The PDK used here is IHP SG13G2 with a modified .lib file: the timing, capacitance and power values were changed, while the .lef, .gds and wire RC files are unchanged. All results below are for the modified .lib, and differ from what the original PDK gives.

===== src/rtl/traffic_phase_controller.sv =====
// traffic_phase_controller: two-approach traffic/pedestrian phase sequencer.
// Phase timing is derived from an internal tick divider. Pedestrian push-button
// requests are latched and served with walk / flashing / steady don't-walk
// during the matching green. A manual advance can end a green early, but it
// is ignored while walk or flash is shown.
//
// Ports:
//   clock       system clock
//   reset       asynchronous active-high reset
//   enable      1 = run, 0 = freeze all state and outputs
//   ped_req1/2  pedestrian buttons (level, sampled every cycle)
//   force_next  single-cycle request to end the current green early
//   t1/t2       approach lamps {red, yellow, green}
//   p1/p2       pedestrian lamps {dont_walk, walk}
//   ped_wait1/2 pending-request latches
//   state       current phase encoding
//   remaining   ticks left in the current phase minus one
module traffic_phase_controller #(
    parameter int unsigned TICK_DIV     = 50000000,
    parameter int unsigned CNT_W        = 8,
    parameter int unsigned GREEN_TICKS  = 20,
    parameter int unsigned YELLOW_TICKS = 4,
    parameter int unsigned ALLRED_TICKS = 2,
    parameter int unsigned WALK_TICKS   = 8,
    parameter int unsigned FLASH_TICKS  = 6
) (
    input  logic             clock,
    input  logic             reset,
    input  logic             enable,
    input  logic             ped_req1,
    input  logic             ped_req2,
    input  logic             force_next,
    output logic [2:0]       t1,
    output logic [2:0]       t2,
    output logic [1:0]       p1,
    output logic [1:0]       p2,
    output logic             ped_wait1,
    output logic             ped_wait2,
    output logic [2:0]       state,
    output logic [CNT_W-1:0] remaining
);

    localparam int unsigned DIV_W = $clog2(TICK_DIV);

    typedef enum logic [2:0] {
        PH_G1 = 3'd0,
        PH_Y1 = 3'd1,
        PH_R1 = 3'd2,
        PH_G2 = 3'd3,
        PH_Y2 = 3'd4,
        PH_R2 = 3'd5
    } phase_t;

    phase_t             phase_q, phase_d;
    logic [CNT_W-1:0]   elapsed_q, elapsed_d;
    logic [DIV_W-1:0]   div_q, div_d;
    logic               served_q, served_d;
    logic               blink_q, blink_d;
    logic               wait1_d, wait2_d;
    logic               tick, force_ok;
    logic [2:0]         t1_d, t2_d;
    logic [1:0]         p1_d, p2_d;
    logic [CNT_W-1:0]   remaining_d;

    function automatic logic [CNT_W-1:0] phase_len(input phase_t ph);
        case (ph)
            PH_G1, PH_G2: phase_len = CNT_W'(GREEN_TICKS);
            PH_Y1, PH_Y2: phase_len = CNT_W'(YELLOW_TICKS);
            default:      phase_len = CNT_W'(ALLRED_TICKS);
        endcase
    endfunction

    function automatic phase_t next_phase(input phase_t ph);
        case (ph)
            PH_G1:   next_phase = PH_Y1;
            PH_Y1:   next_phase = PH_R1;
            PH_R1:   next_phase = PH_G2;
            PH_G2:   next_phase = PH_Y2;
            PH_Y2:   next_phase = PH_R2;
            default: next_phase = PH_G1;
        endcase
    endfunction

    // Pedestrian lamp for a served green at the given elapsed tick count.
    function automatic logic [1:0] ped_lamp(input logic [CNT_W-1:0] el, input logic bl);
        if (el < CNT_W'(WALK_TICKS))
            ped_lamp = 2'b01;
        else if (el < CNT_W'(WALK_TICKS + FLASH_TICKS))
            ped_lamp = {bl, 1'b0};
        else
            ped_lamp = 2'b10;
    endfunction

    // State register plus registered outputs.
    always_ff @(posedge clock or posedge reset) begin
        if (reset) begin
            phase_q   <= PH_R2;
            elapsed_q <= '0;
            div_q     <= '0;
            served_q  <= 1'b0;
            blink_q   <= 1'b0;
            ped_wait1 <= 1'b0;
            ped_wait2 <= 1'b0;
            t1        <= 3'b100;
            t2        <= 3'b100;
            p1        <= 2'b10;
            p2        <= 2'b10;
            remaining <= CNT_W'(ALLRED_TICKS - 1);
        end else begin
            phase_q   <= phase_d;
            elapsed_q <= elapsed_d;
            div_q     <= div_d;
            served_q  <= served_d;
            blink_q   <= blink_d;
            ped_wait1 <= wait1_d;
            ped_wait2 <= wait2_d;
            t1        <= t1_d;
            t2        <= t2_d;
            p1        <= p1_d;
            p2        <= p2_d;
            remaining <= remaining_d;
        end
    end

    assign state = phase_q;

    // Next phase, divider, elapsed counter, blink and request latches.
    always_comb begin
        phase_d   = phase_q;
        elapsed_d = elapsed_q;
        div_d     = div_q;
        served_d  = served_q;
        blink_d   = blink_q;
        wait1_d   = ped_wait1;
        wait2_d   = ped_wait2;
        tick      = 1'b0;
        force_ok  = 1'b0;

        if (enable) begin
            tick  = (div_q == DIV_W'(TICK_DIV - 1));
            div_d = tick ? '0 : div_q + DIV_W'(1);

            if (ped_req1) wait1_d = 1'b1;
            if (ped_req2) wait2_d = 1'b1;

            // Manual advance is blocked while walk/flash is being shown.
            force_ok = force_next && (phase_q == PH_G1 || phase_q == PH_G2) &&
                       !(served_q && elapsed_q < CNT_W'(WALK_TICKS + FLASH_TICKS));

            if (force_ok) begin
                phase_d   = next_phase(phase_q);
                elapsed_d = '0;
            end else if (tick) begin
                if (elapsed_q == phase_len(phase_q) - CNT_W'(1)) begin
                    phase_d   = next_phase(phase_q);
                    elapsed_d = '0;
                end else begin
                    elapsed_d = elapsed_q + CNT_W'(1);
                end
                blink_d = (elapsed_d == CNT_W'(WALK_TICKS)) ? 1'b1 : ~blink_q;
            end

            // Green entry serves the pending request, including a same-cycle press.
            if (phase_d != phase_q) begin
                served_d = 1'b0;
                if (phase_d == PH_G1) begin
                    served_d = ped_wait1 | ped_req1;
                    wait1_d  = 1'b0;
                end
                if (phase_d == PH_G2) begin
                    served_d = ped_wait2 | ped_req2;
                    wait2_d  = 1'b0;
                end
            end
        end

        // Illegal encodings recover to all-red.
        if (phase_q > PH_R2) begin
            phase_d   = PH_R2;
            elapsed_d = '0;
            served_d  = 1'b0;
        end
    end

    // Lamp and remaining decode from the next-state values.
    always_comb begin
        t1_d = 3'b100;
        t2_d = 3'b100;
        p1_d = 2'b10;
        p2_d = 2'b10;
        case (phase_d)
            PH_G1:   t1_d = 3'b001;
            PH_Y1:   t1_d = 3'b010;
            PH_G2:   t2_d = 3'b001;
            PH_Y2:   t2_d = 3'b010;
            default: ;
        endcase
        if (served_d && phase_d == PH_G1) p1_d = ped_lamp(elapsed_d, blink_d);
        if (served_d && phase_d == PH_G2) p2_d = ped_lamp(elapsed_d, blink_d);
        remaining_d = phase_len(phase_d) - CNT_W'(1) - elapsed_d;
    end

endmodule


===== config.mk =====
export PLATFORM = ihp-sg13g2
export DESIGN_NAME = traffic_phase_controller
export DESIGN_NICKNAME = d
export VERILOG_FILES = /design/src/rtl/traffic_phase_controller.sv
export SDC_FILE = /design/constraint.sdc
export NUM_CORES = 1
export LEC_CHECK = 0
export ABC_AREA = 1
export ABC_CLOCK_PERIOD_IN_PS = 2500
export BUFFER_PORTS_ARGS = -buffer_cell sg13g2_buf_1
export CAP_MARGIN = 20
export CELL_PAD_IN_SITES_DETAIL_PLACEMENT = 0
export CELL_PAD_IN_SITES_GLOBAL_PLACEMENT = 1
export CORE_ASPECT_RATIO = 0.75
export CORE_UTILIZATION = 42
export CTS_BUF_LIST = sg13g2_buf_16
export CTS_CLUSTER_DIAMETER = 100
export DETAILED_ROUTE_END_ITERATION = 6
export LIB_FILES = /design/modified/sg13g2_stdcell_typ_1p20V_25C.lib
export PLACE_DENSITY_LB_ADDON = 0.1
export SLEW_MARGIN = 20
export SYNTH_ARGS = -nofsm -noshare
export SYNTH_HDL_FRONTEND = slang
export SYNTH_SLANG_ARGS = --single-unit

===== constraint.sdc =====
create_clock -name clock -period 2.5 [get_ports clock]
set_input_delay 0.25 -clock clock [delete_from_list [all_inputs] [get_ports clock]]
set_output_delay 0.25 -clock clock [all_outputs]
set_load 0.005 [all_outputs]

===== ihp-sg13g2_excerpts/config.mk =====
# From ihp-sg13g2/config.mk (excerpt)
# A value set with ?= is a default, which the design's own settings replace.
export DONT_USE_CELLS += \
sg13g2_lgcp_1 \
sg13g2_sighold \
sg13g2_slgcp_1 \
sg13g2_dfrbp_2
export IO_PLACER_V ?= Metal2
export IO_PLACER_H ?= Metal3
export MIN_ROUTING_LAYER    ?= Metal2
export MAX_ROUTING_LAYER    ?= Metal5

===== ihp-sg13g2_excerpts/tech.lef =====
# From ihp-sg13g2/lef/sg13g2_tech.lef (excerpt)
LAYER Metal2
  TYPE ROUTING ;
  DIRECTION VERTICAL ;
  PITCH 0.48 ;
  WIDTH 0.20 ;
END Metal2
LAYER Metal3
  TYPE ROUTING ;
  DIRECTION HORIZONTAL ;
  PITCH 0.42 ;
  WIDTH 0.20 ;
END Metal3
LAYER Metal4
  TYPE ROUTING ;
  DIRECTION VERTICAL ;
  PITCH 0.48 ;
  WIDTH 0.20 ;
END Metal4
LAYER Metal5
  TYPE ROUTING ;
  DIRECTION HORIZONTAL ;
  PITCH 0.42 ;
  WIDTH 0.20 ;
END Metal5
# From ihp-sg13g2/lef/sg13g2_stdcell.lef (excerpt)
SITE CoreSite
  CLASS CORE ;
  SIZE 0.48 BY 3.78 ;
END CoreSite

===== ihp-sg13g2_excerpts/setRC.tcl =====
# From ihp-sg13g2/setRC.tcl (excerpt)
# Resistance in kohm and capacitance in pF, per um of wire. Final timing uses extracted values instead.
set_layer_rc -layer Metal2 -resistance 2.53519E-03 -capacitance 1.69121E-04
set_layer_rc -layer Metal3 -resistance 1.54329E-03 -capacitance 1.82832E-04
set_layer_rc -layer Metal4 -resistance 6.31424E-04 -capacitance 1.66454E-04
set_layer_rc -layer Metal5 -resistance 6.84051E-04 -capacitance 8.57431E-05
set_wire_rc -signal -resistance 2.07259E-03 -capacitance 1.73072E-04
set_wire_rc -clock -resistance 2.48603E-03 -capacitance 1.44812E-04

===== ihp-sg13g2_excerpts/modified/cells.lib =====
/* modified .lib: these are not the original PDK's values */
/* An excerpt, not the whole library; the values are the modified ones that the flow read. It holds,
   for a selection of cell families, the type with the most instances after synthesis (run 1). Some
   cells of the worst setup path after synthesis (run 1) are included. Delay tables are given for
   some arcs of that path, cut to the rows and columns near its slews and loads. Where several
   tables fit an arc's edges, the slowest sets its delay; tables that set no delay on this path are
   left out. The other tables are samples, cut to their first index points. Everything else is left
   out. */
/* /design/modified/sg13g2_stdcell_typ_1p20V_25C.lib (modified) */
library (sg13g2_stdcell_typ_1p20V_25C) {
  delay_model : table_lookup;
  capacitive_load_unit (1,pf);
  leakage_power_unit : "1pW";
  time_unit : "1ns";
  voltage_unit : "1V";
  nom_voltage : 1.2;
  power_lut_template (POWER_7x7ds1) {
    variable_1 : input_transition_time;
    variable_2 : total_output_net_capacitance;
  }
  lu_table_template (TIMING_DELAY_7x7ds1) {
    variable_1 : input_net_transition;
    variable_2 : total_output_net_capacitance;
  }
  power_lut_template (passive_POWER_7x1ds1) {
    variable_1 : input_transition_time;
  }
  cell (sg13g2_a21oi_1) {
    area : 9.072;
    cell_leakage_power : 121.346;
    pin (Y) {
      direction : "output";
      function : "!((A1*A2)+B1)";
      max_capacitance : 0.3;
    }
    pin (A1) {
      direction : "input";
      capacitance : 0.00349615;
      rise_capacitance : 0.00346367;
      fall_capacitance : 0.00352863;
    }
    pin (A2) {
      direction : "input";
      capacitance : 0.00353741;
      rise_capacitance : 0.00359115;
      fall_capacitance : 0.00348367;
    }
    pin (B1) {
      direction : "input";
      capacitance : 0.00333882;
      rise_capacitance : 0.00342061;
      fall_capacitance : 0.00325704;
    }
  }
  cell (sg13g2_a21oi_2) {
    area : 14.5152;
    pin (Y) {
      direction : "output";
      function : "!((A1*A2)+B1)";
      max_capacitance : 0.6;
      timing () {
        related_pin : "A1";
        timing_sense : negative_unate;
        timing_type : combinational;
        cell_fall (TIMING_DELAY_7x7ds1) {
          index_1 ("0.0966, 0.174");
          index_2 ("0.001, 0.0468");
          values ( \
            "0.058626, 0.161607", \
            "0.0742121, 0.19549" \
          );
        }
      }
    }
    pin (A1) {
      direction : "input";
      capacitance : 0.00674313;
      rise_capacitance : 0.00667941;
      fall_capacitance : 0.00680683;
    }
    pin (A2) {
      direction : "input";
      capacitance : 0.00705312;
      rise_capacitance : 0.00715878;
      fall_capacitance : 0.00694747;
    }
    pin (B1) {
      direction : "input";
      capacitance : 0.00654253;
      rise_capacitance : 0.00670671;
      fall_capacitance : 0.00637833;
    }
  }
  cell (sg13g2_and2_1) {
    area : 9.072;
    cell_leakage_power : 155.499;
    pin (X) {
      direction : "output";
      function : "(A*B)";
      max_capacitance : 0.3;
      timing () {
        related_pin : "A";
        timing_sense : positive_unate;
        timing_type : combinational;
        cell_rise (TIMING_DELAY_7x7ds1) {
          index_1 ("0.0186, 0.0966");
          index_2 ("0.001, 0.0234, 0.039");
          values ( \
            "0.114695, 0.233692, 0.309298", \
            "0.170383, 0.291064, 0.366539" \
          );
        }
      }
    }
    pin (A) {
      direction : "input";
      capacitance : 0.00302565;
      rise_capacitance : 0.0030278;
      fall_capacitance : 0.00302348;
    }
    pin (B) {
      direction : "input";
      capacitance : 0.00301798;
      rise_capacitance : 0.0030815;
      fall_capacitance : 0.00295446;
    }
  }
  cell (sg13g2_buf_1) {
    area : 7.2576;
    cell_leakage_power : 127.968;
    pin (X) {
      direction : "output";
      function : "A";
      max_capacitance : 0.3;
      timing () {
        related_pin : "A";
        timing_sense : positive_unate;
        timing_type : combinational;
        cell_rise (TIMING_DELAY_7x7ds1) {
          index_1 ("0.0186, 0.0966, 0.174");
          index_2 ("0.001, 0.0234, 0.039");
          values ( \
            "0.0680902, 0.157982, 0.217681", \
            "0.113675, 0.204442, 0.264239", \
            "0.14219, 0.233967, 0.29365" \
          );
        }
      }
    }
    pin (A) {
      direction : "input";
      capacitance : 0.00203705;
      rise_capacitance : 0.00206346;
      fall_capacitance : 0.00201065;
    }
  }
  cell (sg13g2_dfrbpq_1) {
    area : 48.9888;
    cell_leakage_power : 627.935;
    pin (Q) {
      direction : "output";
      function : "IQ";
      max_capacitance : 0.3;
      timing () {
        related_pin : "CLK";
        timing_sense : non_unate;
        timing_type : rising_edge;
        cell_rise (TIMING_DELAY_7x7ds1) {
          index_1 ("0.0186, 0.0966");
          index_2 ("0.001, 0.0234");
          values ( \
            "0.171943, 0.243712", \
            "0.213271, 0.285672" \
          );
        }
      }
    }
    pin (CLK) {
      direction : "input";
      capacitance : 0.00329592;
      rise_capacitance : 0.00353353;
      fall_capacitance : 0.00301871;
      internal_power () {
        rise_power (passive_POWER_7x1ds1) {
          index_1 ("0.0186, 0.0966, 0.174");
          values ( \
            "0.0107154, 0.0103407, 0.0103663" \
          );
        }
      }
    }
    pin (D) {
      direction : "input";
      capacitance : 0.00168935;
      rise_capacitance : 0.00167734;
      fall_capacitance : 0.00170137;
    }
    pin (RESET_B) {
      direction : "input";
      capacitance : 0.00605313;
      rise_capacitance : 0.00606494;
      fall_capacitance : 0.00604327;
    }
    ff (IQ,IQN) {
      clear : "RESET_B'";
      clocked_on : "CLK";
      next_state : "D";
    }
  }
  cell (sg13g2_inv_1) {
    area : 5.4432;
    cell_leakage_power : 88.8345;
    pin (Y) {
      direction : "output";
      function : "!(A)";
      max_capacitance : 0.3;
      timing () {
        related_pin : "A";
        timing_sense : negative_unate;
        timing_type : combinational;
        cell_rise (TIMING_DELAY_7x7ds1) {
          index_1 ("0.0186, 0.0966, 0.174");
          index_2 ("0.001, 0.0234");
          values ( \
            "0.03496, 0.144325", \
            "0.0677168, 0.216544", \
            "0.0840808, 0.273751" \
          );
        }
      }
      internal_power () {
        related_pin : "A";
        rise_power (POWER_7x7ds1) {
          index_1 ("0.0186, 0.0966");
          index_2 ("0.001, 0.0234, 0.039");
          values ( \
            "0.00191315, 0.00246019, 0.00245267", \
            "0.00191258, 0.00215567, 0.00225226" \
          );
        }
      }
    }
    pin (A) {
      direction : "input";
      capacitance : 0.00329757;
      rise_capacitance : 0.00335708;
      fall_capacitance : 0.00323807;
    }
  }
  cell (sg13g2_nand2_1) {
    area : 7.2576;
    cell_leakage_power : 64.9965;
    pin (Y) {
      direction : "output";
      function : "!(A*B)";
      max_capacitance : 0.3;
      internal_power () {
        related_pin : "B";
        rise_power (POWER_7x7ds1) {
          index_1 ("0.0186, 0.0966");
          index_2 ("0.001, 0.0234, 0.039");
          values ( \
            "0.00172634, 0.00185691, 0.00183506", \
            "0.00159133, 0.00173643, 0.00174103" \
          );
        }
      }
    }
    pin (A) {
      direction : "input";
      capacitance : 0.00300137;
      rise_capacitance : 0.00304475;
      fall_capacitance : 0.00295799;
    }
    pin (B) {
      direction : "input";
      capacitance : 0.00309724;
      rise_capacitance : 0.00321987;
      fall_capacitance : 0.00297461;
    }
  }
  cell (sg13g2_nand2_2) {
    area : 10.8864;
    pin (Y) {
      direction : "output";
      function : "!(A*B)";
      max_capacitance : 0.6;
      timing () {
        related_pin : "A";
        timing_sense : negative_unate;
        timing_type : combinational;
        cell_fall (TIMING_DELAY_7x7ds1) {
          index_1 ("0.0966, 0.174, 0.3294");
          index_2 ("0.001, 0.0468");
          values ( \
            "0.0574238, 0.200464", \
            "0.0713421, 0.242895", \
            "0.0900759, 0.309652" \
          );
        }
      }
    }
    pin (A) {
      direction : "input";
      capacitance : 0.00581528;
      rise_capacitance : 0.00591159;
      fall_capacitance : 0.00571899;
    }
    pin (B) {
      direction : "input";
      capacitance : 0.00594166;
      rise_capacitance : 0.0061904;
      fall_capacitance : 0.00569291;
    }
  }
  cell (sg13g2_nor2_1) {
    area : 7.2576;
    cell_leakage_power : 64.6803;
    pin (Y) {
      direction : "output";
      function : "!(A+B)";
      max_capacitance : 0.3;
    }
    pin (A) {
      direction : "input";
      capacitance : 0.00325353;
      rise_capacitance : 0.00322303;
      fall_capacitance : 0.00328402;
    }
    pin (B) {
      direction : "input";
      capacitance : 0.00312339;
      rise_capacitance : 0.00320226;
      fall_capacitance : 0.00304451;
    }
  }
  cell (sg13g2_nor2_2) {
    area : 10.8864;
    pin (Y) {
      direction : "output";
      function : "!(A+B)";
      max_capacitance : 0.3;
      timing () {
        related_pin : "A";
        timing_sense : negative_unate;
        timing_type : combinational;
        cell_rise (TIMING_DELAY_7x7ds1) {
          index_1 ("0.0186, 0.0966");
          index_2 ("0.001, 0.0234, 0.039");
          values ( \
            "0.0693345, 0.186917, 0.266746", \
            "0.110401, 0.24094, 0.32217" \
          );
        }
      }
    }
    pin (A) {
      direction : "input";
      capacitance : 0.00620955;
      rise_capacitance : 0.00616063;
      fall_capacitance : 0.00625847;
    }
    pin (B) {
      direction : "input";
      capacitance : 0.00599662;
      rise_capacitance : 0.0061537;
      fall_capacitance : 0.00583954;
    }
  }
  cell (sg13g2_o21ai_1) {
    area : 9.072;
    cell_leakage_power : 217.821;
    pin (Y) {
      direction : "output";
      function : "!((A1+A2)*B1)";
      max_capacitance : 0.3;
      timing () {
        related_pin : "A2";
        timing_sense : negative_unate;
        timing_type : combinational;
        cell_rise (TIMING_DELAY_7x7ds1) {
          index_1 ("0.174, 0.3294, 0.6408");
          index_2 ("0.001, 0.0234");
          values ( \
            "0.123738, 0.326946", \
            "0.157692, 0.400701", \
            "0.207804, 0.518457" \
          );
        }
      }
    }
    pin (A1) {
      direction : "input";
      capacitance : 0.00320297;
      rise_capacitance : 0.00329097;
      fall_capacitance : 0.00311497;
    }
    pin (A2) {
      direction : "input";
      capacitance : 0.00317357;
      rise_capacitance : 0.00335116;
      fall_capacitance : 0.00299598;
    }
    pin (B1) {
      direction : "input";
      capacitance : 0.00304915;
      rise_capacitance : 0.00313464;
      fall_capacitance : 0.00296366;
    }
  }
  cell (sg13g2_or4_1) {
    area : 14.5152;
    cell_leakage_power : 201.057;
    pin (X) {
      direction : "output";
      function : "(A+B+C+D)";
      max_capacitance : 0.3;
      timing () {
        related_pin : "A";
        timing_sense : positive_unate;
        timing_type : combinational;
        cell_rise (TIMING_DELAY_7x7ds1) {
          index_1 ("0.0186, 0.0966, 0.174");
          index_2 ("0.001, 0.0234, 0.039");
          values ( \
            "0.0898415, 0.182464, 0.24123", \
            "0.147138, 0.239557, 0.298343", \
            "0.186731, 0.280792, 0.339364" \
          );
        }
      }
    }
    pin (A) {
      direction : "input";
      capacitance : 0.00315718;
      rise_capacitance : 0.00317324;
      fall_capacitance : 0.00314111;
    }
    pin (B) {
      direction : "input";
      capacitance : 0.00304652;
      rise_capacitance : 0.00308935;
      fall_capacitance : 0.00300371;
    }
    pin (C) {
      direction : "input";
      capacitance : 0.00300656;
      rise_capacitance : 0.00306875;
      fall_capacitance : 0.00294437;
    }
    pin (D) {
      direction : "input";
      capacitance : 0.00290639;
      rise_capacitance : 0.00303362;
      fall_capacitance : 0.00277917;
    }
  }
  cell (sg13g2_xnor2_1) {
    area : 14.5152;
    cell_leakage_power : 319.418;
    pin (Y) {
      direction : "output";
      function : "!(A^B)";
      max_capacitance : 0.3;
      timing () {
        related_pin : "B";
        timing_sense : positive_unate;
        timing_type : combinational;
        when : "A";
        cell_rise (TIMING_DELAY_7x7ds1) {
          index_1 ("0.0186, 0.0966");
          index_2 ("0.001, 0.0234");
          values ( \
            "0.0701141, 0.138943", \
            "0.103341, 0.173722" \
          );
        }
      }
    }
    pin (A) {
      direction : "input";
      capacitance : 0.00511583;
      rise_capacitance : 0.00514603;
      fall_capacitance : 0.00508563;
    }
    pin (B) {
      direction : "input";
      capacitance : 0.00463036;
      rise_capacitance : 0.00464975;
      fall_capacitance : 0.00461098;
    }
  }
}

The following results are with the modified .lib, not the original.
== Word-level counts from Yosys, hierarchy flattened ==
Cells that the tools add are included.
Word-level totals
  register bits after elaboration: 59
  logic and storage cells: 92
Operators by class
  order comparisons: 4
  reduce and logical (&&, ||, !) cells: 14
  bitwise operators: 3
  equality and inequality tests: 12
  add/subtract/negate cells: 5
  multiplexer cells: 42
Operators by type and width (count)
  $mux W8: 11
  $add A26 B1 Y26 const B: 1
  $eq A26 B26 Y1 const B: 1
  $mux W26: 1
  $lt A8 B4 Y1 const B: 3
  $pmux W5 S2: 2
  $mux W3: 6
  $sub A8 B1 Y8 const B: 2
  $mux W1: 15
  $pmux W3 S5: 1
  $eq A3 B2 Y1 const B: 4
  $pmux W3 S2: 2
  $logic_not A3 Y1: 3
  $add A8 B1 Y8 const B: 1
  $eq A8 B4 Y1 const B: 1
  $eq A8 B8 Y1: 1
  $mux W2: 4
  $reduce_or A2 Y1: 4
  $sub A8 B8 Y8: 1
  $eq A3 B1 Y1 const B: 2
  $eq A3 B3 Y1 const B: 2
  $logic_and A1 B1 Y1: 5
  $gt A3 B3 Y1 const B: 1
  $ne A3 B3 Y1: 1
  4 further kinds: 5

== Longest topological paths before layout ==
Gate-level depths: netlist (run 1).
  word-level depth: 20
  depth in mapped cells: 18

== Worst setup path after synthesis (run 1) ==
Ideal clock, no wire load.
  path type: flip-flop to flip-flop
  start point: register div_q[0]
  end point: register remaining[6]
  stages on the path, launching flop included: 16
  required time: 2360 ps
  setup time: 140 ps
  data arrival time: 2296 ps
  path slack: 64 ps
  cells stage by stage: dfrbpq_1 nand2_2 nor2_2 nand3_1 inv_1 nand3_1 o21ai_1 nand2_2 nand2_1 nand3_1 a21oi_1 a21oi_2 nand3_1 nand4_1 a21oi_1 xnor2_1
On the way
  longest elaborated chain between the ends: 11
  elaborated cells between the ends (all ways): 19
Ends and longest elaborated chain
  start: declaration: line 56  | logic [DIV_W-1:0] div_q, div_d;
  start signal: assignment: line 112  | div_q <= div_d;
  $eq A26 B26 Y1 *: line 140  | tick = (div_q == DIV_W'(TICK_DIV - 1));
  $mux W3: line 153  | end else if (tick) begin
  $mux W3: line 150  | if (force_ok) begin
  $mux W3 (2 in series): line 139  | if (enable) begin
  $mux W3: line 178  | if (phase_q > PH_R2) begin
  $eq A3 B1 Y1, or another cell as far along: line 66  | case (ph)
  $reduce_or A2 Y1: line 66
  $pmux W5 S2: line 66
  $sub A8 B1 Y8: line 200  | remaining_d = phase_len(phase_d) - CNT_W'(1) - elapsed_d;
  $sub A8 B8 Y8 *: line 200
  named net remaining_d[6]: line 63  | logic [CNT_W-1:0] remaining_d;
  end signal: assignment: line 108  | remaining <= CNT_W'(ALLRED_TICKS - 1);
  end signal: assignment: line 121  | remaining <= remaining_d;
  end: declaration: line 40  | output logic [CNT_W-1:0] remaining
The timed path passes the listed nets; every way through them passes the cells marked *. The select of a mux whose other input is x is not followed.
A chain may end at the register's enable or synchronous reset.

== Worst setup path after layout (run 1) ==
  start point: register div_q[19]
  end point: register p2[0]
On the way
  longest elaborated chain between the ends: 12
  elaborated cells between the ends (all ways): 23
Ends and longest elaborated chain
  $eq A26 B26 Y1 *: line 140
  parallel branches: the longest is 10 deep, another holds $lt A8 B4 Y1
  $mux W2 *: line 199  | if (served_d && phase_d == PH_G2) p2_d = ped_lamp(elapsed_d, blink_d);
  named net p2_d[0]: line 62  | logic [1:0] p1_d, p2_d;
  end signal: assignment: line 120  | p2 <= p2_d;
  end: declaration: line 36  | output logic [1:0] p2,
Mark *: on every way through the listed nets, which the timed path passes. The select of a mux whose other input is x is not followed.

== Cells and area after synthesis (run 1), for the excerpt's cell types ==
Instances and area
  inv_1: count 83, area 451.8 sq um
  dfrbpq_1: count 59, area 2890.3 sq um
  nand2_1: count 57, area 413.7 sq um
  a21oi_1: count 33, area 299.4 sq um
  nor2_1: count 27, area 196.0 sq um
  o21ai_1: count 19, area 172.4 sq um
  xnor2_1: count 17, area 246.8 sq um
  buf_1: count 3, area 21.8 sq um
  a21oi_2: count 2, area 29.0 sq um
  nand2_2: count 2, area 21.8 sq um
  and2_1: count 2, area 18.1 sq um
  or4_1: count 1, area 14.5 sq um
  nor2_2: count 1, area 10.9 sq um
  types not in the excerpt (13): count 82, area 823.7 sq um
  total: count 388, area 5610.0 sq um

== Cell delays on the worst setup path before layout (run 1) ==
Ideal clock, no wire load.
Start of the path
  path type: flip-flop to flip-flop
  clock arrival at the launching flip-flop: 0.0000 ns
Arcs
  dfrbpq_1: arc CLK -> Q, edges rise -> rise, input slew 0.0000 ns, output load 0.0178 pF, arc delay 0.2156 ns
  nand2_2: arc B -> Y, edges rise -> fall, input slew 0.0896 ns, output load 0.0095 pF, arc delay 0.0897 ns
  nor2_2: arc A -> Y, edges fall -> rise, input slew 0.0576 ns, output load 0.0061 pF, arc delay 0.1180 ns
  nand3_1: arc A -> Y, edges rise -> fall, input slew 0.0957 ns, output load 0.0129 pF, arc delay 0.1739 ns
  inv_1: arc A -> Y, edges fall -> rise, input slew 0.1604 ns, output load 0.0032 pF, arc delay 0.0994 ns
  nand3_1: arc B -> Y, edges rise -> fall, input slew 0.0801 ns, output load 0.0160 pF, arc delay 0.1997 ns
  o21ai_1: arc A2 -> Y, edges fall -> rise, input slew 0.1902 ns, output load 0.0186 pF, arc delay 0.2903 ns
  nand2_2: arc A -> Y, edges rise -> fall, input slew 0.2633 ns, output load 0.0127 pF, arc delay 0.1329 ns
  nand2_1: arc A -> Y, edges fall -> rise, input slew 0.1031 ns, output load 0.0061 pF, arc delay 0.0761 ns
  nand3_1: arc A -> Y, edges rise -> fall, input slew 0.0685 ns, output load 0.0130 pF, arc delay 0.1622 ns
  a21oi_1: arc B1 -> Y, edges fall -> rise, input slew 0.1584 ns, output load 0.0101 pF, arc delay 0.1362 ns
  a21oi_2: arc A1 -> Y, edges rise -> fall, input slew 0.1184 ns, output load 0.0097 pF, arc delay 0.0836 ns
  nand3_1: arc A -> Y, edges fall -> rise, input slew 0.0586 ns, output load 0.0176 pF, arc delay 0.1092 ns
  nand4_1: arc B -> Y, edges rise -> fall, input slew 0.1252 ns, output load 0.0100 pF, arc delay 0.2121 ns
  a21oi_1: arc A1 -> Y, edges fall -> rise, input slew 0.1813 ns, output load 0.0046 pF, arc delay 0.1035 ns
  xnor2_1: arc B -> Y, edges rise -> rise, input slew 0.0686 ns, output load 0.0017 pF, arc delay 0.0935 ns
At the end point
  data arrival time: 2.2960 ns
  required time: 2.3604 ns
  path slack: 0.0644 ns

The following results are with the modified .lib, not the original.
==> metrics.txt, run 1 <==
clock tree sinks just under 60; mean area per synthesized cell 14.5 um^2; Fmax achieved 410 MHz; count of final setup violators 0; Tapcells 0; leakage power 0.359 uW; endpoints failing hold 0; Cell variety after synth 26; die width around 170 um; sequential-to-total area share from yosys stat 0.515; Min-Delay Path Class input pin to async pin; max_cap viols 0; Synth Instances slightly below 400; I/O Pins 29; die area 22800 um^2; Detailed Place HPWL 8430 um; initial DRC count 145; synth-to-layout area growth 36.3%; vias in the first global route roughly 3100; Port Buffers 28; Tmin final 2.44 ns; gr usage total 0.0702; WL/cell 20.0 um; Area after DPL around 6500 um^2; clock latency at the later pin of the worst-skew pair between 0.2 and 0.3 ns; first-pass detailed-route iteration total 4; Setup crit end kind flip-flop; number of vias per cell 5.25; Critical Path AT 2.59 ns; startpoint types flip-flop; vias 2888; first-pass GRT wire length 17800 um; DRT Wirelength 11000 um; max-fanout violation count 1; number of H-tree levels 4; register bit total from synthesis 59; data required time of the worst path roughly 2.7 ns; pwr/cell area 452 nW/um^2; final instance area 7640 um^2; TritonCTS Buffers 17; Crit-path slowest cell nor4_2; Rows 26; crit path from div_q[19]; CP most frequent cell inv_1; Tot Pwr 3450 uW; largest net degree at the start of global routing 17; worst-margin pin slew 0.339 ns; mapped cell area about 5600 um^2; Die Ht ~140 um; Worst slew margin 0.865; CTS tree done; core footprint around 13000 um^2; violated checks max-fanout violations; most common cell after layout, fill and taps aside buf_1; critical path peak fanout 4; CP max stage delay 0.26 ns; synth warn 1; clock transition at the registers of the reported paths 0.03 ns; grt total ovfl 0; Diodes inserted 0; RSZ-0062 raised after global routing true; critical-path cell list inv_1, nor4_2, nand3_1, nor3_2, buf_2, inv_1, o21ai_1, o21ai_1, nand2_1, nand4_1, nor2_2, buf_2, nand3_1, inv_1; clock tree root buffer cell buf_16; maximum vdd drop slightly above 0.008 V; initial core utilization 0.429; fillers 723; most frequent cells in the layout buf_1, inv_1, dfrbpq_1; layout cell share with drive strength beyond 1 0.142; final worst setup slack 0.0623 ns; CTS max path bufs 2; Placed Cells 506; pre-CTS WS -0.199 ns; Tcrit/Tclk final 0.975; drt drc 0; Final ANT Viol Nets 0; Slew Viols, Final 0; kind of critical path flip-flop to flip-flop; Final Non-Filler Cells 550; CP bufs+invs 5; initial antenna violation count 0; Crit path max-delay family simple AND/OR/NAND/NOR gates; r2r startpoint div_q[19]; status complete, but fails checks; Setup Skew 0.0110 ns; GP Congestion 0.448; final net count 553; synthesized net count 394
## final timing paths
kind                                 to  slack [ns]  cells after the start
setup / recovery                  p2[0]        0.06                     14
hold / removal             remaining[4]        0.30                      2
setup reg to reg                  p2[0]        0.06                     14
hold reg to reg                div_q[3]        0.35                      2
max in group asynchronous     div_q[15]        1.48                      4
min in group clock            ped_wait1        0.31                      4
## stage by stage
stage / hold slack (ns) / setup TNS [ns] / util
2_1_floorplan: 0.298 / 0 / -
3_3_place_gp: 0.338 / -0.852 / 0.497
3_5_place_dp: 0.335 / -0.783 / 0.497
4_1_cts: 0.290 / -0.00684 / 0.564
5_1_grt: 0.314 / -2.56 / 0.585
6_report: 0.299 / 0 / 0.585
## power breakdown
group	total, uW	internal [uW]	switching [uW]
logic	760	320	440
clock network	1160	800	358
registers	1530	1470	64.5
## Yosys cell counts
cell,n,area (um^2)
o21ai_1,19,172
nor2_2,1,10.9
or3_1,1,12.7
nor4_1,4,43.5
buf_1,3,21.8
nand3b_1,3,38.1
nand3_1,28,254
nor2_1,27,196
a221oi_1,2,29.0
xnor2_1,17,247
nand4_1,7,76.2
a22oi_1,2,21.7
a21oi_1,33,299
nand2b_1,8,72.6
dfrbpq_1,59,2890
xor2_1,3,43.5
nand2_2,2,21.8
nor2b_1,3,27.2
or4_1,1,14.5
inv_2,2,14.5
nand2_1,57,414
nor3_1,14,127
and2_1,2,18.1
inv_1,83,452
a21oi_2,2,29.0
a21o_1,5,63.5
## flip-flops by register name, summed over array words and instances, names as in the netlist
signal,count
state,3
remaining,8
t1,3
served_q,1
ped_wait1,1
blink_q,1
p1,2
div_q,26
ped_wait2,1
t2,3
elapsed_q,8
p2,2
## timing repair
item | in CTS | in global routing
pin swaps | 5 | 26
hold buffers | 0 | 0
gates resized for setup | 4 | 42
gates cloned | 0 | 0
endpoints found under the setup margin | 7 | 19
setup buffers | 8 | 17
## cells by family after synthesis
family,count (synthesis),share of synthesized area
compound gates,63,0.110
xor+xnor,20,0.0517
buf+inv,88,0.0870
flops,59,0.515
simple gates,158,0.236
## layer usage
layer | up-vias | track usage | routed length (um)
Metal2 | 1264 | 0.157 | 5390
Metal4 | 0 | 0 | 70
Metal5 | - | 0 | 0
Metal3 | 20 | 0.126 | 5530
Metal1 | 1604 | - | -
## area by class of cell
class / count / area (um^2) / share of cell area
clock inverters: 5 / 27.2 / 0.00356
flip-flops and latches: 59 / 2890 / 0.379
clock buffers: 17 / 771 / 0.101
inverters: 85 / 484 / 0.0634
multi-input cells: 241 / 2390 / 0.313
repair buffers: 143 / 1080 / 0.141
Power figures use the tool's default switching activity.
==> run 2: changes to the inputs <==
- ABC_AREA: 1 -> 0
- CORE_UTILIZATION: 42 -> 43
- SLEW_MARGIN: 20 -> not set
The following results are with the modified .lib, not the original.
==> run 2 against run 1 <==
Net effect:
- via count is 0.52% lower
- clock skew is 0.0049 ns lower
- maximum frequency is 5.7% lower
- highest routed layer is now Metal5
- the run ends with max-fanout violations, negative setup slack unresolved
==> metrics.txt, run 2 <==
worst-margin pin slew 0.357 ns (+0.0187 ns); WL/cell 22.9 um (+14%); Tmin final 2.58 ns (+0.146 ns); sequential-to-total area share from yosys stat 0.519 (+0.00370); die area 22200 um^2 (-2.3%); GR Util Metal3 0.144 (+0.0173); CTS max path bufs 2 (unchanged); routing usage on Metal2 0.155 (-0.00275); Setup Skew 0.00610 ns (-0.00492 ns); Detailed Place HPWL 8810 um (+4.6%); max_cap viols 0 (unchanged); initial core utilization 0.450 (+0.0205); TritonCTS Buffers 17 (unchanged); max-fanout violation count 1 (unchanged); max FFs per register 26 (unchanged); first-pass GRT wire length 18500 um (+3.7%); mean area per synthesized cell 16.7 um^2 (+15%); first-pass detailed-route iteration total 4 (unchanged); Tapcells 0 (unchanged); synth-to-layout area growth 37.4%; critical path peak fanout 4 (unchanged); Top Usage Layer GRT Metal2; grt total ovfl 0 (unchanged); gr usage total 0.0746 (+0.00441); maximum vdd drop 0.00541 V (-35%); largest cells by area after synthesis dfrbpq_1, xnor2_1, nor2_1, xor2_1, nand2_1; initial antenna violation count 0 (unchanged); Cell variety after synth 33 (+27%); DRT Wirelength 11600 um (+5.2%); post-synth top area share 0.519 (+0.00370); Diodes inserted 0 (unchanged); die width 166 um (-1.2%); Critical Path AT 2.74 ns (+0.15 ns); CTS tree done; Fin Hold WS 0.200 ns (-0.0986 ns); final net count 509 (-8.0%); routed length on Metal2 5250 um (-2.6%); Core Util, Final 0.618 (+0.0330); endpoints failing hold 0 (unchanged); clock tree sinks 59 (unchanged); leakage power 0.325 uW (-9.3%); CTS Hold Bufs 0 (unchanged); clock transition at the registers of the reported paths 0.03 ns (about the same); I/O Pins 29 (unchanged); vias in the first global route 3083 (+0.42%); Final ANT Viol Nets 0 (unchanged); Tcrit/Tclk final 1.03 (+0.0586); Min-Delay Path Class input pin to flip-flop; grt Metal4 use 0 (unchanged); Worst slew margin 0.857 (-0.00746); Metal3 wire len 6230 um (+13%); Primary FF master, synth dfrbpq_1; largest net degree at the start of global routing 17 (unchanged); count of final setup violators 4 (+4); vias 2873 (-0.52%); Die Ht 134 um (-1.1%); Synth Instances 334 (-14%); synth warn 1 (unchanged); Yosys top cell by area dfrbpq_1; status complete, but fails checks; number of H-tree levels 4 (unchanged); Port Buffers 28 (unchanged); synthesized net count 340 (-14%); clock tree root buffer cell buf_16; most common cell after layout, fill and taps aside buf_1; Fmax achieved 387 MHz (-5.7%); Top Registers div_q x26, elapsed_q x8, remaining x8; Setup crit end kind flip-flop; fillers 650 (-10%); Slew Viols, Final 0 (unchanged); kind of critical path flip-flop to flip-flop; pwr/cell area 482 nW/um^2 (+6.7%); GP Congestion 0.482 (+7.5%); register bit total from synthesis 59 (unchanged); register with the most flip-flops div_q; layout cell share with drive strength beyond 1 0.142 (+0.000474); RSZ-0062 raised after global routing true; violated checks max-fanout violations, negative setup slack; clock latency at the later pin of the worst-skew pair 0.30 ns (about the same); final worst setup slack -0.0841 ns (-0.146 ns); core footprint 12400 um^2 (-5.2%); most common cell in the netlist dfrbpq_1; number of vias per cell 5.68 (+8.1%); data required time of the worst path 2.65 ns (about the same); drt drc 0 (unchanged); Metal4 wire length 66 um (-5.7%); list of most frequent post-synthesis cells dfrbpq_1, nor2_1, inv_1, nand2_1, xnor2_1; mapped cell area 5570 um^2 (-0.71%); initial DRC count 144 (-0.69%); Rows 25 (-3.8%); most frequent cells in the layout buf_1, dfrbpq_1, nor2_1; startpoint types flip-flop
-- run 2: cell types whose count changed after synthesis, moves of 7 or more --
cell / before / now
nand2_1: 57 / 24
a21oi_1: 33 / 18
nor3_1: 14 / 7
xor2_1: 3 / 13
nor2_1: 27 / 36
inv_1: 83 / 25
and2_1: 2 / 11
nand3_1: 28 / 19
nor4_1: 4 / 12
and4_1: 0 / 7
-- run 2: cell type report --
| cell class | count | area, um^2 | area share |
|---|---|---|---|
| Multi-Input combinational cell | 241 | 2590 | 0.339 |
| Sequential cell | 59 | 2890 | 0.378 |
| Timing Repair Buffer | 159 | 1230 | 0.161 |
| Clock buffer | 17 | 771 | 0.101 |
| Inverter | 25 | 138 | 0.0180 |
| Clock inverter | 5 | 27.2 | 0.00356 |
-- run 2: worst paths after layout --
| check | from | end | slack, ns | cells past startpoint |
|---|---|---|---|---|
| worst max register to register | elapsed_q[7] | remaining[5] | -0.08 | 12 |
| worst min register to register | div_q[6] | div_q[6] | 0.31 | 1 |
| min in group asynchronous | reset | div_q[0] | 0.38 | 2 |
| max in group asynchronous | reset | div_q[12] | 1.40 | 4 |
| worst min-delay path | ped_req1 | ped_wait1 | 0.20 | 3 |
| worst max-delay path | elapsed_q[7] | remaining[5] | -0.08 | 12 |
-- run 2: worst max-delay path, stage by stage (launching register included) --
cell and delay, ns:
dfrbpq_1 0.25, nor3_1 0.22, nand4_1 0.21, and3_2 0.30
buf_1 0.15, nor4_1 0.29, or3_1 0.25, buf_1 0.16
nand3_1 0.18, nand3_1 0.12, buf_8 0.14, nand2_1 0.07
xnor2_1 0.11
-- run 2: what timing repair did --
action / CTS / global route
setup endpoints to repair: 8 / 20
setup buffers: 8 / 15
pin swaps: 14 / 17
resized for setup: 9 / 22
-- run 2: cell families (layout without fill, tap and decap cells) --
kind of cell | after synthesis | after routing | share of synthesized area
xor+xnor | 34 | 34 | 0.0886
mux | 2 | 2 | 0.00651
flops | 59 | 59 | 0.519
buf+inv | 34 | 206 | 0.0378
simple gates | 161 | 161 | 0.269
compound gates | 44 | 44 | 0.0788
-- run 2: stage by stage --
step           TNS (ns)  total power [uW]  instance area, um^2  setup WS (ns)  cells
2_1_floorplan   -0.0232              2120                 5570        -0.0197    334
3_3_place_gp      -1.23              2440                 6540         -0.180    463
5_1_grt           -2.32              3860                 7650         -0.237    506
4_1_cts               0              3640                 7460        0.00280    493
3_5_place_dp     -0.584              2430                 6540         -0.113    463
6_report         -0.249              3690                 7650        -0.0841    506
-- run 2: routing by layer --
metal,part of all wire,up-vias
Metal1,-,1530
Metal2,0.45,1309
Metal3,0.54,30
Metal4,0.0057,4
Metal5,0.0010,-
-- run 2: report_power, final --
part	internal [uW]	switching, uW
clock network	800	370
registers	1540	69.2
logic	414	501
==> run 3: changes to the inputs <==
- REMOVE_ABC_BUFFERS: not set -> 1
The following results are with the modified .lib, not the original.
==> run 3 against run 2 <==
Net effect:
- the run ends with max-fanout violations unresolved
- clock skew grew 0.013 ns
- combinational power shrank 10%
- non-clock buffer count shrank 35
- register-to-register slack gained 0.09 ns
- via count shrank 7.2%
- die area is the same
- routed wire length shrank 9.3%
- count of clock-buffer cells in the layout is the same
- cell area shrank 3.5%
- sequential share of layout area grew 1.4 points
- worst setup slack gained 0.090 ns
- clock power is essentially flat
==> metrics.txt, run 3 (synthesized netlist as in run 2, its figures left out) <==
TritonCTS Buffers 17 (unchanged); most frequent cells in the layout buf_1, dfrbpq_1, nor2_1, inv_1, nand2_1; RSZ-0062 raised after global routing true; count of final setup violators 0 (-4); Crit path max-delay family simple AND/OR/NAND/NOR gates; violated checks max-fanout violations; Area after DPL 6310 um^2 (-3.5%); WL/cell 22.3 um (-2.5%); footprint of the multi-input gates 2600 um^2 (+0.14%); Min-Delay Path Class input pin to flip-flop; register with the most flip-flops div_q; grt total ovfl 0 (unchanged); worst hold start ped_req1; Worst slew margin 0.849 (-0.00809); layout cell share with drive strength beyond 1 0.151 (+0.00845); synth-to-layout area growth 32.6%; leakage power 0.333 uW (+2.3%); die area 22200 um^2 (unchanged); CP max stage delay 0.39 ns (+0.09 ns); I/O Pins 29 (unchanged); Crit-path slowest cell and4_2; initial antenna violation count 0 (unchanged); Sequential Area 2890 um^2 (+0.13%); startpoint types flip-flop; clock transition at the registers of the reported paths 0.03 ns (about the same); R2R Setup Slk 0.006 ns (+0.09 ns); number of vias per cell 5.66 (-0.35%); data required time of the worst path 2.66 ns (about the same); Tcrit/Tclk final 0.998 (-0.0360); Placed Cells 434 (-6.3%); die width 166 um (unchanged); fillers 666 (+2.5%); core footprint 12400 um^2 (unchanged); endpoints failing hold 0 (unchanged); GP Congestion 0.486 (+0.87%); initial DRC count 114 (-21%); Final ANT Viol Nets 0 (unchanged); DRT Wirelength 10500 um (-9.3%); Hold EP ped_wait1; vias in the first global route 2841 (-7.8%); Setup crit end kind flip-flop; critical path peak fanout 4 (unchanged); maximum vdd drop 0.00539 V (-0.53%); worst-margin pin slew 0.378 ns (+0.0203 ns); Slew Viols, Final 0 (unchanged); R2R depth 11 (-1); gr usage total 0.0673 (-0.00726); kind of critical path flip-flop to flip-flop; vias 2665 (-7.2%); initial core utilization 0.450 (unchanged); max FFs per register 26 (unchanged); CTS Hold Bufs 0 (unchanged); internal power 2700 uW (-1.9%); Clk pwr share 0.323 (+0.006); Seq pwr share 0.447 (+0.012); Top Registers div_q x26, elapsed_q x8, remaining x8; combinational power share 0.229 (-0.019); Fmax achieved 401 MHz (+3.6%); first-pass detailed-route iteration total 4 (unchanged); most common cell after layout, fill and taps aside buf_1; CTS max path bufs 2 (unchanged); final instance area 7390 um^2 (-3.5%); Die Ht 134 um (unchanged); sw frac 0.245 (-0.00967); CP bufs+invs 3 (unchanged); Rows 25 (unchanged); Tmin final 2.49 ns (-0.0901 ns); first-pass GRT wire length 16800 um (-9.1%); Critical Path AT 2.65 ns (-0.09 ns); clock tree sinks 59 (unchanged); reg2reg end remaining[5]; CTS tree done; Diodes inserted 0 (unchanged); Worst Hold Path Cells 3 (unchanged); Detailed Place HPWL 8230 um (-6.6%); crit path from div_q[15]; r2r startpoint div_q[15]; Final Non-Filler Cells 471 (-6.9%); drt drc 0 (unchanged); Setup Skew 0.0189 ns (+0.0128 ns); status complete, but fails checks; max_cap viols 0 (unchanged); critical-path cell list and4_2, and4_1, and4_2, buf_2, and2_2, nand3b_1, buf_1, a21o_1, buf_1, nand2_1, xnor2_1; number of H-tree levels 4 (unchanged); Tapcells 0 (unchanged); final net count 474 (-6.9%); Port Buffers 28 (unchanged); clock tree root buffer cell buf_16; largest net degree at the start of global routing 17 (unchanged); clock latency at the later pin of the worst-skew pair 0.30 ns (about the same); max-fanout violation count 1 (unchanged); pwr/cell area 484 nW/um^2 (+0.35%); Switching Power 876 uW (-6.8%)
==> run 3: power by group through the flow <==
stage	sequential, uW	combinational [uW]	clock [uW]
floorplan	1640	468	0
global placement	1610	781	0
detailed placement	1610	776	0
CTS	1600	781	1170
global route	1620	916	1220
finish	1600	819	1160
==> run 3: cell type report <==
class,instances,share of cell area
Clock inverter,5,0.00368
Timing Repair Buffer,124,0.130
Multi-Input combinational cell,241,0.352
Clock buffer,17,0.104
Sequential cell,59,0.392
Inverter,25,0.0184
==> run 3: metal layers <==
layer	wire length, um	part of all wire	track usage	vias up
Metal4	135	0.013	0	0
Metal1	-	-	-	1465
Metal3	5750	0.55	0.132	21
Metal2	4610	0.44	0.137	1179
Metal5	0	0	0	-
==> run 3: worst max-delay path by stage <==
stage | to | slack, ns | depth (start not counted)
after floorplan | div_q[25] | -0.38 | 9
after global placement | remaining[4] | -0.07 | 11
after detailed placement | div_q[25] | -0.08 | 10
after CTS | remaining[4] | 0.01 | 9
after global routing | remaining[5] | -0.12 | 11
final | remaining[5] | 0.006 | 11
==> run 3: what timing repair did <==
| action | CTS | global route |
|---|---|---|
| endpoints found under the setup margin | 7 | 25 |
| gates resized for setup | 3 | 35 |
| setup buffers | 0 | 15 |
| pin swaps | 4 | 26 |
==> run 3: worst reg2reg max path, stage by stage, from the launching register on <==
cell and delay, ns:
dfrbpq_1 0.20, and4_2 0.39, and4_1 0.30, and4_2 0.39, buf_2 0.15, and2_2 0.21, nand3b_1 0.19, buf_1 0.15
a21o_1 0.14, buf_1 0.11, nand2_1 0.05, xnor2_1 0.10
==> run 3: stage by stage <==
step / setup WS, ns / TNS (ns) / total power (uW) / utilization / hold WS [ns]
after floorplan: -0.380 / -6.61 / 2110 / - / 0.279
after global placement: -0.0734 / -0.143 / 2390 / 0.510 / 0.297
after detailed placement: -0.0791 / -0.326 / 2390 / 0.510 / 0.297
after CTS: 0.0122 / 0 / 3550 / 0.575 / 0.180
after global routing: -0.116 / -0.720 / 3750 / 0.597 / 0.192
final: 0.00600 / 0 / 3570 / 0.597 / 0.195
